<file path="src/rtl/ice_sl_arbiter_pkg.sv">
// Shared types for the ICE slave-bus arbiter: FSM encoding, abort counter limits, index wrap helper.
package ice_sl_arbiter_pkg;

  typedef enum logic [1:0] {
    ST_IDLE = 2'd0,
    ST_OWN  = 2'd1,
    ST_GAP  = 2'd2
  } arb_state_e;

  localparam int ABORT_CNT_W = 8;
  localparam logic [ABORT_CNT_W-1:0] ABORT_CNT_MAX = 8'hFF;

  function automatic int wrap_inc(input int idx, input int n);
    return (idx + 1 >= n) ? 0 : idx + 1;
  endfunction

endpackage

</file>
<file path="src/rtl/ice_sl_arbiter_if.sv">
// Request/grant bundle between the interface blocks (master) and the sl_* bus arbiter (slave).
interface ice_sl_arbiter_if #(
  parameter int NUM_DEV = 7,
  parameter int IDX_W   = 3
);
  logic [NUM_DEV-1:0] sl_arb_request;
  logic [NUM_DEV-1:0] sl_arb_grant;
  logic               sl_busy;
  logic [IDX_W-1:0]   sl_owner;

  modport master (output sl_arb_request, input sl_arb_grant, input sl_busy, input sl_owner);
  modport slave  (input sl_arb_request, output sl_arb_grant, output sl_busy, output sl_owner);
endinterface

</file>
<file path="src/rtl/ice_sl_arbiter_pick.sv">
// Combinational winner selection over the eligible set: lowest index (fixed) or first at/after rr_ptr.
// Zero latency; no flow control of its own.
module ice_sl_arbiter_pick
  import ice_sl_arbiter_pkg::*;
#(
  parameter int NUM_DEV = 7,
  parameter int IDX_W   = 3
) (
  input  logic [NUM_DEV-1:0] elig,
  input  logic [IDX_W-1:0]   rr_ptr,
  input  logic               prio_mode,
  output logic               found,
  output logic [IDX_W-1:0]   idx
);

  int pos;

  always_comb begin
    found = 1'b0;
    idx   = '0;
    pos   = prio_mode ? int'(rr_ptr) : 0;
    for (int k = 0; k < NUM_DEV; k++) begin
      if (!found && elig[IDX_W'(pos)]) begin
        found = 1'b1;
        idx   = IDX_W'(pos);
      end
      pos = wrap_inc(pos, NUM_DEV);
    end
  end

endmodule

</file>
<file path="src/rtl/ice_sl_arbiter.sv">
// Grant-holding arbiter for the shared ICE sl_* bus; grant appears 1 cycle after a pick, one idle cycle between owners.
// Owner holds until it drops its request; dev_enable removal (or the ICE_ARB_WATCHDOG_EN hold limit) forces release.
module ice_sl_arbiter
  import ice_sl_arbiter_pkg::*;
#(
  parameter int NUM_DEV  = 7,
  parameter int HOLD_MAX = 4096,
  parameter int IDX_W    = 3
) (
  input  logic                   clk,
  input  logic                   reset,
  input  logic [NUM_DEV-1:0]     dev_enable,
  input  logic                   prio_mode,
  ice_sl_arbiter_if.slave        arb_if,
  output logic                   arb_abort,
  output logic [ABORT_CNT_W-1:0] abort_count
);

  arb_state_e               state_q, state_d;
  logic [NUM_DEV-1:0]       grant_q, grant_d;
  logic [IDX_W-1:0]         owner_q, owner_d;
  logic                     busy_q, busy_d;
  logic                     abort_q, abort_d;
  logic [ABORT_CNT_W-1:0]   abort_cnt_q, abort_cnt_d;
  logic [IDX_W-1:0]         rr_ptr_q, rr_ptr_d;
  logic [NUM_DEV-1:0]       penalty_q, penalty_d;

  logic [NUM_DEV-1:0]       elig;
  logic                     pick_found;
  logic [IDX_W-1:0]         pick_idx;
  logic                     hold_expired;

  assign elig = arb_if.sl_arb_request & dev_enable & ~penalty_q;

  ice_sl_arbiter_pick #(
    .NUM_DEV (NUM_DEV),
    .IDX_W   (IDX_W)
  ) u_pick (
    .elig      (elig),
    .rr_ptr    (rr_ptr_q),
    .prio_mode (prio_mode),
    .found     (pick_found),
    .idx       (pick_idx)
  );

`ifdef ICE_ARB_WATCHDOG_EN
  localparam int HOLD_W = (HOLD_MAX > 1) ? $clog2(HOLD_MAX) : 1;
  logic [HOLD_W-1:0] hold_cnt_q, hold_cnt_d;

  assign hold_expired = (hold_cnt_q == HOLD_W'(HOLD_MAX - 1));

  always_comb begin
    hold_cnt_d = hold_cnt_q;
    if (state_q != ST_OWN) hold_cnt_d = '0;
    else                   hold_cnt_d = hold_cnt_q + 1'b1;
  end

  always_ff @(posedge clk) begin
    if (reset) hold_cnt_q <= '0;
    else       hold_cnt_q <= hold_cnt_d;
  end
`else
  assign hold_expired = 1'b0;
`endif

  always_comb begin
    state_d     = state_q;
    grant_d     = grant_q;
    owner_d     = owner_q;
    busy_d      = busy_q;
    abort_d     = 1'b0;
    abort_cnt_d = abort_cnt_q;
    rr_ptr_d    = rr_ptr_q;
    // A penalised device must show its request low for a cycle before it may compete again.
    penalty_d   = penalty_q & arb_if.sl_arb_request;

    case (state_q)
      ST_OWN: begin
        if (!dev_enable[owner_q] || hold_expired || !arb_if.sl_arb_request[owner_q]) begin
          state_d  = ST_GAP;
          grant_d  = '0;
          busy_d   = 1'b0;
          rr_ptr_d = IDX_W'(wrap_inc(int'(owner_q), NUM_DEV));
          if (!dev_enable[owner_q] || hold_expired) begin
            abort_d            = 1'b1;
            penalty_d[owner_q] = 1'b1;
            if (abort_cnt_q != ABORT_CNT_MAX) abort_cnt_d = abort_cnt_q + 1'b1;
          end
        end
      end
      // GAP is the turnaround cycle itself; the pick made during it lands one edge later.
      ST_IDLE, ST_GAP: begin
        state_d = ST_IDLE;
        if (pick_found) begin
          state_d = ST_OWN;
          grant_d = NUM_DEV'(1) << pick_idx;
          owner_d = pick_idx;
          busy_d  = 1'b1;
        end
      end
      default: state_d = ST_IDLE;
    endcase
  end

  always_ff @(posedge clk) begin
    if (reset) begin
      state_q     <= ST_IDLE;
      grant_q     <= '0;
      owner_q     <= '0;
      busy_q      <= 1'b0;
      abort_q     <= 1'b0;
      abort_cnt_q <= '0;
      rr_ptr_q    <= '0;
      penalty_q   <= '0;
    end else begin
      state_q     <= state_d;
      grant_q     <= grant_d;
      owner_q     <= owner_d;
      busy_q      <= busy_d;
      abort_q     <= abort_d;
      abort_cnt_q <= abort_cnt_d;
      rr_ptr_q    <= rr_ptr_d;
      penalty_q   <= penalty_d;
    end
  end

  assign arb_if.sl_arb_grant = grant_q;
  assign arb_if.sl_busy      = busy_q;
  assign arb_if.sl_owner     = owner_q;
  assign arb_abort           = abort_q;
  assign abort_count         = abort_cnt_q;

endmodule

</file>
<file path="src/flat_wrapper.sv">
// flat-port wrapper written by rule: the top's interface ports become plain ports
module ice_sl_arbiter_flat import ice_sl_arbiter_pkg::*;
#(
  parameter int NUM_DEV  = 7,
  parameter int HOLD_MAX = 4096,
  parameter int IDX_W    = 3
)
  (clk, reset, dev_enable, prio_mode, arb_abort, abort_count, arb_if_sl_arb_request, arb_if_sl_arb_grant, arb_if_sl_busy, arb_if_sl_owner);
  ice_sl_arbiter_if #(.NUM_DEV(NUM_DEV), .IDX_W(IDX_W)) arb_if_i ();
  input  logic clk;
  input  logic reset;
  input  logic [NUM_DEV-1:0] dev_enable;
  input  logic prio_mode;
  output logic arb_abort;
  output logic [ABORT_CNT_W-1:0] abort_count;
  input wire logic [$bits(arb_if_i.sl_arb_request)-1:0] arb_if_sl_arb_request;
  output wire logic [$bits(arb_if_i.sl_arb_grant)-1:0] arb_if_sl_arb_grant;
  output wire logic [$bits(arb_if_i.sl_busy)-1:0] arb_if_sl_busy;
  output wire logic [$bits(arb_if_i.sl_owner)-1:0] arb_if_sl_owner;
  assign arb_if_i.sl_arb_request = arb_if_sl_arb_request;
  assign arb_if_sl_arb_grant = arb_if_i.sl_arb_grant;
  assign arb_if_sl_busy = arb_if_i.sl_busy;
  assign arb_if_sl_owner = arb_if_i.sl_owner;
  ice_sl_arbiter #(.NUM_DEV(NUM_DEV), .HOLD_MAX(HOLD_MAX), .IDX_W(IDX_W)) u_core (.clk(clk), .reset(reset), .dev_enable(dev_enable), .prio_mode(prio_mode), .arb_if(arb_if_i), .arb_abort(arb_abort), .abort_count(abort_count));
endmodule
</file>
<file path="config.mk">
export PLATFORM = ihp-sg13g2
export DESIGN_NAME = ice_sl_arbiter_flat
export DESIGN_NICKNAME = d
export VERILOG_FILES = /design/src/rtl/ice_sl_arbiter_pkg.sv /design/src/rtl/ice_sl_arbiter_if.sv /design/src/rtl/ice_sl_arbiter_pick.sv /design/src/rtl/ice_sl_arbiter.sv /design/src/flat_wrapper.sv
export SDC_FILE = /design/constraint.sdc
export NUM_CORES = 1
export LEC_CHECK = 0
export ABC_AREA = 1
export BUFFER_PORTS_ARGS = -buffer_cell sg13g2_buf_2
export CORE_AREA = 18 18 110 113
export DETAILED_ROUTE_END_ITERATION = 10
export DIE_AREA = 0 0 128 131
export GPL_TIMING_DRIVEN = 0
export PLACE_DENSITY = 0.8
export REMOVE_ABC_BUFFERS = 1
export SLEW_MARGIN = 30
export SYNTH_ARGS = -nofsm -noshare
export SYNTH_HDL_FRONTEND = slang
export SYNTH_SLANG_ARGS = --single-unit
</file>
<file path="constraint.sdc">
create_clock -name clk -period 2.6 [get_ports clk]
set_clock_uncertainty 0.1 [all_clocks]
set_input_delay 0 -clock clk [delete_from_list [all_inputs] [get_ports clk]]
set_output_delay 0 -clock clk [all_outputs]
set_load 0.01 [all_outputs]
</file>
# After elaboration in Yosys (flattened, before gate mapping)
# Index checks and enable logic that the tools add are counted.
# word_totals
rom_bits	0
latch_bits	0
regBits	32
ramBits	0
input_bits	17
memories	0
elab_cells	132
# classes
mul	0
shifts	1
order_cmp	16
mux	62
div	0
n_bitwise	8
n_reduce_logical	24
n_eq_ne	5
addsub	8
# op_table
operator	count
$add A32 B2 Y32 const B	6
$ge A32 B4 Y1 const B	6
$mux W32	5
$lt A3 B5 Y1 const B	7
$mux W7	5
$mux W3	10
$mux W1	28
$bmux W1 S3	9
$and A7 B7 Y7	3
$pmux W7 S2	1
$add A8 B1 Y8 const B	1
$logic_not A1 Y1	8
$ne A8 B8 Y1 const B	1
$logic_and A1 B1 Y1	7
$not A7 Y7	1
$or A7 B7 Y7	1
$shl A1 B3 Y7 const A	1
$add A3 B1 Y4 const B	1
$ge A4 B3 Y1 const B	1
$lt A3 B4 Y1 const B	1
$ne A2 B1 Y1 const B	2
$pmux W2 S2	1
$reduce_and A2 Y1	2
$reduce_and A4 Y1	1
13 further kinds	15

# Longest topological paths before layout
# Gate-level depths: netlist of the first run.
# depth
word_depth	27
mapped_depth	20
depth_no_buf	20

# Hierarchy
# A second synthesis of the first run with hierarchy kept.
# unflattened
cells_unflattened	439
area_unflattened_um2	4940.5
# modules_own_cells
module	instances	area_each_um2	cells_per_inst	seq_area_each_um2
ice_sl_arbiter	1	3271.2	233	1567.6
ice_sl_arbiter_pick	1	1669.2	206	0.0

# Least setup slack after synthesis of the first run
# Ideal clock, no wire load.
# synth_path
path_type	register -> register
from	register u_core.rr_ptr_q[2]
to	register u_core.grant_q[0] (netlist: u_core.arb_if.sl_arb_grant[0])
setup_time_ps	120
setup_slack_ps	709
path_buffers	0
path_stages_with_launch	20
arrival_ps	1672
cell_sequence	dfrbpq_1 nand3_1 nand2_2 nand2_2 nand2_2 nand2_2 nand2_2 nand2_1 nand3_1 nand2_1 nand2_1 nand2_2 nor3_2 nand2b_1 nand2_2 nand2_2 inv_4 nand2_2 nor2b_1 nor2b_1
# synth_between
elab_chain_len	27
elab_cells_between_ends	71
cone_classes	add/sub (6); order compare (6); eq/ne (1); shift (1); mux (44); reduce/logical (13)
# synth_rtl
item	line_no	rtl
from (decl)	ice_sl_arbiter.sv:25	logic [IDX_W-1:0] rr_ptr_q, rr_ptr_d;
from (signal assigned)	ice_sl_arbiter.sv:122	rr_ptr_q <= rr_ptr_d;
$mux W3 *	ice_sl_arbiter_pick.sv:21	pos = prio_mode ? int'(rr_ptr) : 0;
$add A32 B2 Y32	ice_sl_arbiter_pkg.sv:14	return (idx + 1 >= n) ? 0 : idx + 1;
$ge A32 B4 Y1	ice_sl_arbiter_pkg.sv:14	
$mux W32	ice_sl_arbiter_pkg.sv:14	
$add A32 B2 Y32 / $bmux W1 S3 (equally long branches)	ice_sl_arbiter_pkg.sv:14, ice_sl_arbiter_pick.sv:23	
$ge A32 B4 Y1 / $mux W1 (equally long branches)	ice_sl_arbiter_pkg.sv:14, ice_sl_arbiter_pick.sv:23	
$mux W32 / $mux W1 (equally long branches)	ice_sl_arbiter_pkg.sv:14, ice_sl_arbiter_pick.sv:23	
$add A32 B2 Y32, or another cell as far along	ice_sl_arbiter_pkg.sv:14	
[11 not listed]	--	
$bmux W1 S3 / $logic_and A1 B1 Y1 (equally long branches)	ice_sl_arbiter_pick.sv:23	if (!found && elig[IDX_W'(pos)]) begin
$mux W1 (implied by the code)	ice_sl_arbiter_pick.sv:23	
$mux W1 (implied by the code) / $logic_not A1 Y1 (equally long branches)	ice_sl_arbiter_pick.sv:23	
$logic_and A1 B1 Y1	ice_sl_arbiter_pick.sv:23	
$mux W3	ice_sl_arbiter_pick.sv:23	
$shl A1 B3 Y7	ice_sl_arbiter.sv:96	grant_d = NUM_DEV'(1) << pick_idx;
$mux W7	ice_sl_arbiter.sv:94	if (pick_found) begin
$pmux W7 S2	ice_sl_arbiter.sv:77	case (state_q)
to (signal assigned)	ice_sl_arbiter.sv:117	grant_q <= grant_d;
to (decl)	ice_sl_arbiter.sv:20	logic [NUM_DEV-1:0] grant_q, grant_d;
# Every way passes the cells marked *; elsewhere a longest branch is shown, timed or not. The select of a mux whose other input is x is not followed.
# A chain may end at the register's enable or synchronous reset.

# Worst setup path in the final report of the first run
# layout_path
from	register u_core.rr_ptr_q[2]
to	register u_core.grant_q[5] (netlist: u_core.arb_if.sl_arb_grant[5])
# Same word-level chain as after synthesis.

==> results of run 1 <==
[per-layer routing]
metal	global-route usage [%]	wire length, um	up-vias
Metal2	21.99	5305	1170
Metal5	0	43	-
Metal4	0	432	2
Metal3	12.21	3830	78
Metal1	-	-	1462
[power groups by stage]
stage | sequential, mW | combinational [mW] | clock, mW
floorplan | 0.868 | 0.771 | 0
global placement | 0.864 | 1.01 | 0
detailed placement | 0.869 | 1.03 | 0
CTS | 0.862 | 1.05 | 0.242
global route | 0.871 | 1.20 | 0.265
finish | 0.861 | 1.07 | 0.235
[synthesized netlist by cell type (2+ instances only)]
master    instances
nand2_1          80
inv_1            54
nand3_1          49
nor2_1           42
a21oi_1          37
dfrbpq_1         32
o21ai_1          19
nor3_1           18
nand2_2          13
nor2b_1           8
a22oi_1           7
nor2_2            6
nand2b_1          5
buf_1             3
inv_2             3
nand3b_1          3
nand4_1           3
nor2b_2           2
or2_2             2
[final timing paths]
kind                                         from                                    endpoint  cells past startpoint
setup / recovery  u_core.rr_ptr_q[2]$_SDFFE_PP0P_  u_core.arb_if.sl_arb_grant[5]$_SDFFE_PP0P_                     20
hold reg to reg    u_core.penalty_q[3]$_SDFF_PP0_              u_core.penalty_q[3]$_SDFF_PP0_                      2
setup reg to reg  u_core.rr_ptr_q[2]$_SDFFE_PP0P_  u_core.arb_if.sl_arb_grant[5]$_SDFFE_PP0P_                     20
hold / removal                      dev_enable[3]                 u_core.arb_abort$_SDFF_PP0_                      6
[per-stage QoR]
stage	hold slack, ns	instance area, um2	power (mW)	instances	worst slack [ns]
after floorplan	-0.04728	4727	1.639	422	0.7085
after global placement	0.08930	5053	1.871	458	0.3209
after detailed placement	0.04500	5082	1.903	462	0.2036
after CTS	0.05066	5343	2.149	479	0.1865
after global routing	0.06170	5401	2.340	486	0.01670
final	0.06154	5401	2.161	486	0.2386
[tightest hold or removal path: cells and delay by family]
kind                   cells  cell delay (ns)
AND/OR/NAND/NOR            3             0.17
buffers and inverters      2             0.10
AO/OA/AOI/OAI              1             0.06
[flip-flops by register name, summed over array words and instances, names as in the netlist]
register                    cells
u_core.abort_count              8
u_core.arb_if.sl_arb_grant      7
u_core.penalty_q                7
u_core.arb_if.sl_owner          3
u_core.rr_ptr_q                 3
u_core.state_q                  2
u_core.arb_abort                1
u_core.arb_if.sl_busy           1
[area by class of cell]
| class | instances | area share, % |
|---|---|---|
| tie cells | 32 | 4.300 |
| flip-flops and latches | 32 | 29.02 |
| inverters | 58 | 6.046 |
| multi-input cells | 300 | 48.14 |
| clock buffers | 9 | 2.419 |
| repair buffers | 55 | 10.08 |
[cell usage in the layout, fill, tap and decap left out, drive strengths merged, types with 6 or more instances in the layout]
| cell | count |
|---|---|
| dlygate4sd3 | 8 |
| nor2b | 10 |
| inv | 58 |
| nor2 | 48 |
| nand2b | 6 |
| nand2 | 93 |
| dfrbpq | 32 |
| o21ai | 19 |
| buf | 56 |
| a22oi | 7 |
| tiehi | 32 |
| nor3 | 19 |
| nand3 | 49 |
| a21oi | 38 |
[cells by family (layout without fill, tap and decap cells)]
logic type | count (synthesis) | after routing | synth area share, %
buffers and inverters | 62 | 122 | 7.997
and+or+nand+nor | 235 | 235 | 43.83
DFF | 32 | 32 | 34.55
AOI/OAI and AO/OA | 65 | 65 | 13.47
other | 1 | 32 | 0.1599
[timing repair]
| action | 4_1_cts | 5_1_grt |
|---|---|---|
| hold buffers | 8 | 0 |
| endpoints found under the hold margin | 10 | 0 |
| setup endpoints to repair | 0 | 11 |
| setup buffers | 0 | 7 |
==> results by group, run 1 <==
Setup path
  • Internal reg-to-reg setup slack: 0.24 ns
  • CP Max Fanout: 8
  • Critical path arrival: 2.36 ns
  • Delay of the slowest critical-path stage: 0.27 ns
  • Crit path buffers/inverters: 4
  • Critical path, cell by cell: nand3_1 > buf_4 > nand2_2 > buf_1 > nand2_2 > nand2_2 > nand2_2 > buf_1 > nand3_1 > nand3_1 > nand2_1 > nand2_1 > inv_1 > nor3_2 > nand2_1 > nor2_2 > nor2_2 > nor2b_2 > nand2_1 > a21oi_1
  • Crit-path slowest cell: dfrbpq_1
  • Setup crit start kind: register
  • Crit path max-delay family: simple AND/OR/NAND/NOR gates
  • Crit Path Class: reg2reg
  • Worst Path Required: 2.60 ns
  • Kind of end point of the critical path: register

Global routing
  • All-Layer GR Usage: 8.304%
  • Initial antenna violation count: 0
  • Pin count of the biggest net entering global routing: 9
  • Gr ovfl total: 0
  • Vias in the first global route: 2677
  • First-pass GRT wire length: 15.82 mm

Final layout
  • Filler Cells Inserted: 467
  • Finished Core Util: 64.94%
  • Area growth syn-to-layout: 19.03%
  • Multi-input gate area in the final layout: 2600 um2
  • Ant diodes: 0
  • Register Area: 1568 um2
  • Share of post-route cells with drive strength above 1: 15.64%
  • Layout Nets: 505

Route
  • Vias per Instance: 5.580
  • Drt total wl: 9.612 mm
  • Starting DRT DRC Count: 215
  • Wirelength per Cell: 19.78 um
  • DR pass1 iterations: 4
  • DRC Markers: 0
  • Detailed-route via count: 2712
  • Final ANT Viol Nets: 0

Power
  • Internal power: 1.307 mW
  • Leak Pwr: 203.5 nW
  • Switching share of total power: 39.54%
  • PwrDens: 400.2 nW/um2
  • Sw Pwr: 0.8546 mW
  • Peak VDD IR: 4167 uV
  • Clock share of power: 10.9%
  • Sequential power share: 39.9%
  • Combinational share of power: 49.3%

Synthesis
  • Register bit count reported by yosys: 32
  • Yosys cell types: 28
  • Ys flop type: dfrbpq_1
  • Post-Syn Instances: 395
  • Mapped Area: 4538 um2
  • Synth warnings: 1
  • Largest cells by area after synthesis: dfrbpq_1 35%, nand2_1 13%, nand3_1 9.8%
  • Synth Area per Inst: 11.49 um2
  • Yosys top cell by area: dfrbpq_1
  • Yosys top cell area share: 34.55%
  • Seq/Total Area, Yosys: 34.55%

Floorplanning
  • IO Pins: 37
  • Die width: 128 um
  • Die Y: 131 um
  • Die area: 16770 um2
  • N_taps: 0
  • Cell row count: 24
  • Starting Density: 54.56%
  • Core Footprint: 8317 um2

STA
  • RSZ-0062 raised after global routing: false
  • Slew @ Worst Pin: 0.3595 ns
  • Slew headroom: 85.66%
  • Final Max Tran Viols: 0
  • F_max: 423.5 MHz
  • Post-layout minimum cycle time: 2.361 ns
  • Final period utilization: 90.82%
  • Final setup fails: 0
  • Max-fanout violation count: 0
  • Final Hold Fails: 0
  • Sum Neg Setup Slack: 0 ns

CTS
  • Post-CTS Resized: 0
  • H-tree Lvls: 3
  • Root Buffer: buf_4
  • CTS tree: built
  • Clock Path Buffers: 2
  • Clock Sink Count: 32
  • Clock-pin slew on the worst setup and hold paths: 0.04 ns
  • CTS buffer count: 9
  • Worst-Skew Late Latency: 0.22 ns

Placement
  • IO Port Bufs: 36
  • DP HPWL: 7.617 mm
  • GPL Wtd Cong: 0.4890

Min path
  • HP Class: in2reg

Run
  • Maxcap violations: 0

Status
  • Status: complete, no violations
Power figures use the tool's default switching activity.
==> run 2, diff against run 1 <==
--- a/config.mk
+++ b/config.mk
@@ -13,6 +13,7 @@
 export GPL_TIMING_DRIVEN = 0
 export PLACE_DENSITY = 0.8
 export REMOVE_ABC_BUFFERS = 1
+export SETUP_SLACK_MARGIN = 0.5
 export SLEW_MARGIN = 30
 export SYNTH_ARGS = -nofsm -noshare
 export SYNTH_HDL_FRONTEND = slang
==> constraint.sdc (replaced) <==
create_clock -name clk -period 2.8 [get_ports clk]
set_clock_uncertainty 0.1 [all_clocks]
set_input_delay 0 -clock clk [delete_from_list [all_inputs] [get_ports clk]]
set_output_delay 0 -clock clk [all_outputs]
set_load 0.01 [all_outputs]
==> results by group, run 2 (synthesized netlist as in run 1, its figures left out) <==
Setup path
  • Setup crit start kind: register
  • CP Max Fanout: 8 (unchanged)
  • Crit-path slowest cell: dfrbpq_2
  • Delay of the slowest critical-path stage: 0.24 ns (-0.03 ns)
  • Crit Path Class: reg2reg
  • Critical path, cell by cell: nand3_1 > buf_2 > buf_1 > o21ai_1 > nor2_2 > nor2_2 > inv_2 > nand2_1 > nand3_1 > inv_1 > o21ai_1 > buf_2 > nor3_2 > nand3_1 > a21oi_2 > nand3_1 > a21oi_1
  • CP startpoint: u_core.rr_ptr_q[2]$_SDFFE_PP0P_
  • Crit path buffers/inverters: 5 (+1)
  • Critical Path Most Common Cell: nand3_1
  • Kind of end point of the critical path: register
  • Crit path max-delay family: simple AND/OR/NAND/NOR gates
  • Critical path arrival: 2.13 ns (-0.23 ns)
  • Reg-to-reg startpoint: u_core.rr_ptr_q[2]$_SDFFE_PP0P_
  • Worst Path Required: 2.79 ns (+0.19 ns)

Global routing
  • Initial antenna violation count: 0 (unchanged)
  • Pin count of the biggest net entering global routing: 9 (unchanged)
  • All-Layer GR Usage: 8.365% (+0.061 points)
  • Gr ovfl total: 0 (unchanged)
  • Vias in the first global route: 2706 (+1.1%)
  • First-pass GRT wire length: 15.95 mm (+0.82%)

Placement
  • DP Cell Count: 462 (unchanged)
  • DP HPWL: 7.617 mm (unchanged)
  • IO Port Bufs: 36 (unchanged)
  • Area post-placement: 5082 um2 (unchanged)
  • GPL Wtd Cong: 0.4890 (unchanged)

STA
  • Final Max Tran Viols: 0 (unchanged)
  • F_max: 466.6 MHz (+10%)
  • Hold_ws: 0.05978 ns (-0.001760 ns)
  • Slew @ Worst Pin: 0.3764 ns (+0.01691 ns)
  • RSZ-0062 raised after global routing: false
  • Final Hold Fails: 0 (unchanged)
  • Final setup fails: 0 (unchanged)
  • Final period utilization: 76.53% (-14 points)
  • Slew headroom: 84.99% (-0.67 points)
  • Max-fanout violation count: 0 (unchanged)
  • Post-layout minimum cycle time: 2.143 ns (-0.2185 ns)
  • Sum Neg Setup Slack: 0 ns (unchanged)

Power
  • Leak Pwr: 196.3 nW (-3.5%)
  • PwrDens: 375.9 nW/um2 (-6.1%)
  • Peak VDD IR: 3308 uV (-21%)

CTS
  • Worst-Skew Late Latency: 0.22 ns (about the same)
  • Clock Sink Count: 32 (unchanged)
  • Clock-pin slew on the worst setup and hold paths: 0.04 ns (about the same)
  • CTS tree: built
  • H-tree Lvls: 3 (unchanged)
  • Root Buffer: buf_4
  • CTS buffer count: 9 (unchanged)
  • Clock Path Buffers: 2 (unchanged)

Floorplanning
  • IO Pins: 37 (unchanged)
  • Die width: 128 um (unchanged)
  • Die area: 16770 um2 (unchanged)
  • Starting Density: 54.56% (unchanged)
  • Cell row count: 24 (unchanged)
  • Die Y: 131 um (unchanged)
  • Core Footprint: 8317 um2 (unchanged)
  • N_taps: 0 (unchanged)

Route
  • Vias per Instance: 5.727 (+2.6%)
  • Final ANT Viol Nets: 0 (unchanged)
  • WL Metal3: 3.948 mm (+3.1%)
  • Metal2 wire length: 5.400 mm (+1.8%)
  • Metal4 routed WL: 481 um (+11%)
  • DRC Markers: 0 (unchanged)
  • Starting DRT DRC Count: 225 (+4.7%)
  • Drt total wl: 9.834 mm (+2.3%)
  • Wirelength per Cell: 19.63 um (-0.75%)
  • Detailed-route via count: 2869 (+5.8%)
  • DR top layer: Metal5
  • DR pass1 iterations: 6 (+2)

Final layout
  • Fin area: 5583 um2 (+3.4%)
  • Layout Nets: 520 (+3.0%)
  • Finished Layout Cells: 501 (+3.1%)
  • Commonest non-fill, non-tap cell in the layout: nand2_1
  • Area growth syn-to-layout: 23.03%
  • Ant diodes: 0 (unchanged)
  • Max FFs per register: 8 (unchanged)
  • Share of post-route cells with drive strength above 1: 18.76% (+3.1 points)
  • Commonest cells after routing, fill and taps aside: 76 x nand2_1, 53 x inv_1, 49 x nand3_1, 40 x nor2_1, 40 x buf_2

Status
  • Status: complete, no violations

Min path
  • HP Class: in2reg
  • Hold path startpoint: dev_enable[3]

Run
  • Maxcap violations: 0 (unchanged)
-- run 2: cell type report --
cell class                 instances  area (um2)
multi-input combinational        300        2644
tie                               32       232.2
timing repair buffer              70       676.8
sequential                        32        1571
fill                             449        2734
inverter                          58       328.4
clock buffer                       9       130.6
-- run 2: repair_timing --
item	4_1_cts	5_1_grt
pin swaps	3	14
setup buffers	5	17
hold buffers	8	0
setup endpoints to repair	10	11
gates resized for setup	1	13
endpoints found under the hold margin	10	0
-- run 2: final timing paths --
path,to,slack (ns),cells past startpoint
worst max-delay path,u_core.arb_if.sl_arb_grant[4]$_SDFFE_PP0P_,0.66,17
worst min-delay path,u_core.arb_abort$_SDFF_PP0_,0.06,6
worst max register to register,u_core.arb_if.sl_arb_grant[4]$_SDFFE_PP0P_,0.66,17
worst min register to register,u_core.arb_if.sl_arb_grant[5]$_SDFFE_PP0P_,0.20,2
-- run 2: report_power, final --
part           switching (mW)  total (mW)  internal, mW
Combinational           0.676        1.07         0.399
Clock                   0.103       0.220         0.117
Sequential             0.0531       0.804         0.751
-- run 2: layer usage --
metal   global-route usage, %  vias to the layer above
Metal1                      -                     1495
Metal2                  22.16                     1262
Metal3                  12.29                      110
Metal4                      0                        2
Metal5                      0                        -
-- run 2: worst reg2reg max path: stages (launching register included) --
cell and delay [ns]:
dfrbpq_2 0.24, nand3_1 0.08, buf_2 0.10, buf_1 0.07
o21ai_1 0.06, nor2_2 0.11, nor2_2 0.10, inv_2 0.06
nand2_1 0.07, nand3_1 0.16, inv_1 0.08, o21ai_1 0.06
buf_2 0.09, nor3_2 0.14, nand3_1 0.16, a21oi_2 0.14
nand3_1 0.09, a21oi_1 0.09
-- run 2: metrics by stage --
stage	total power, mW	worst slack, ns	utilization, %
after floorplan	1.522	0.9085	-
after global placement	1.737	0.5209	60.75
after detailed placement	1.767	0.4036	61.10
after CTS	2.011	0.5022	64.81
after global routing	2.261	0.4803	67.12
final	2.099	0.6571	67.12
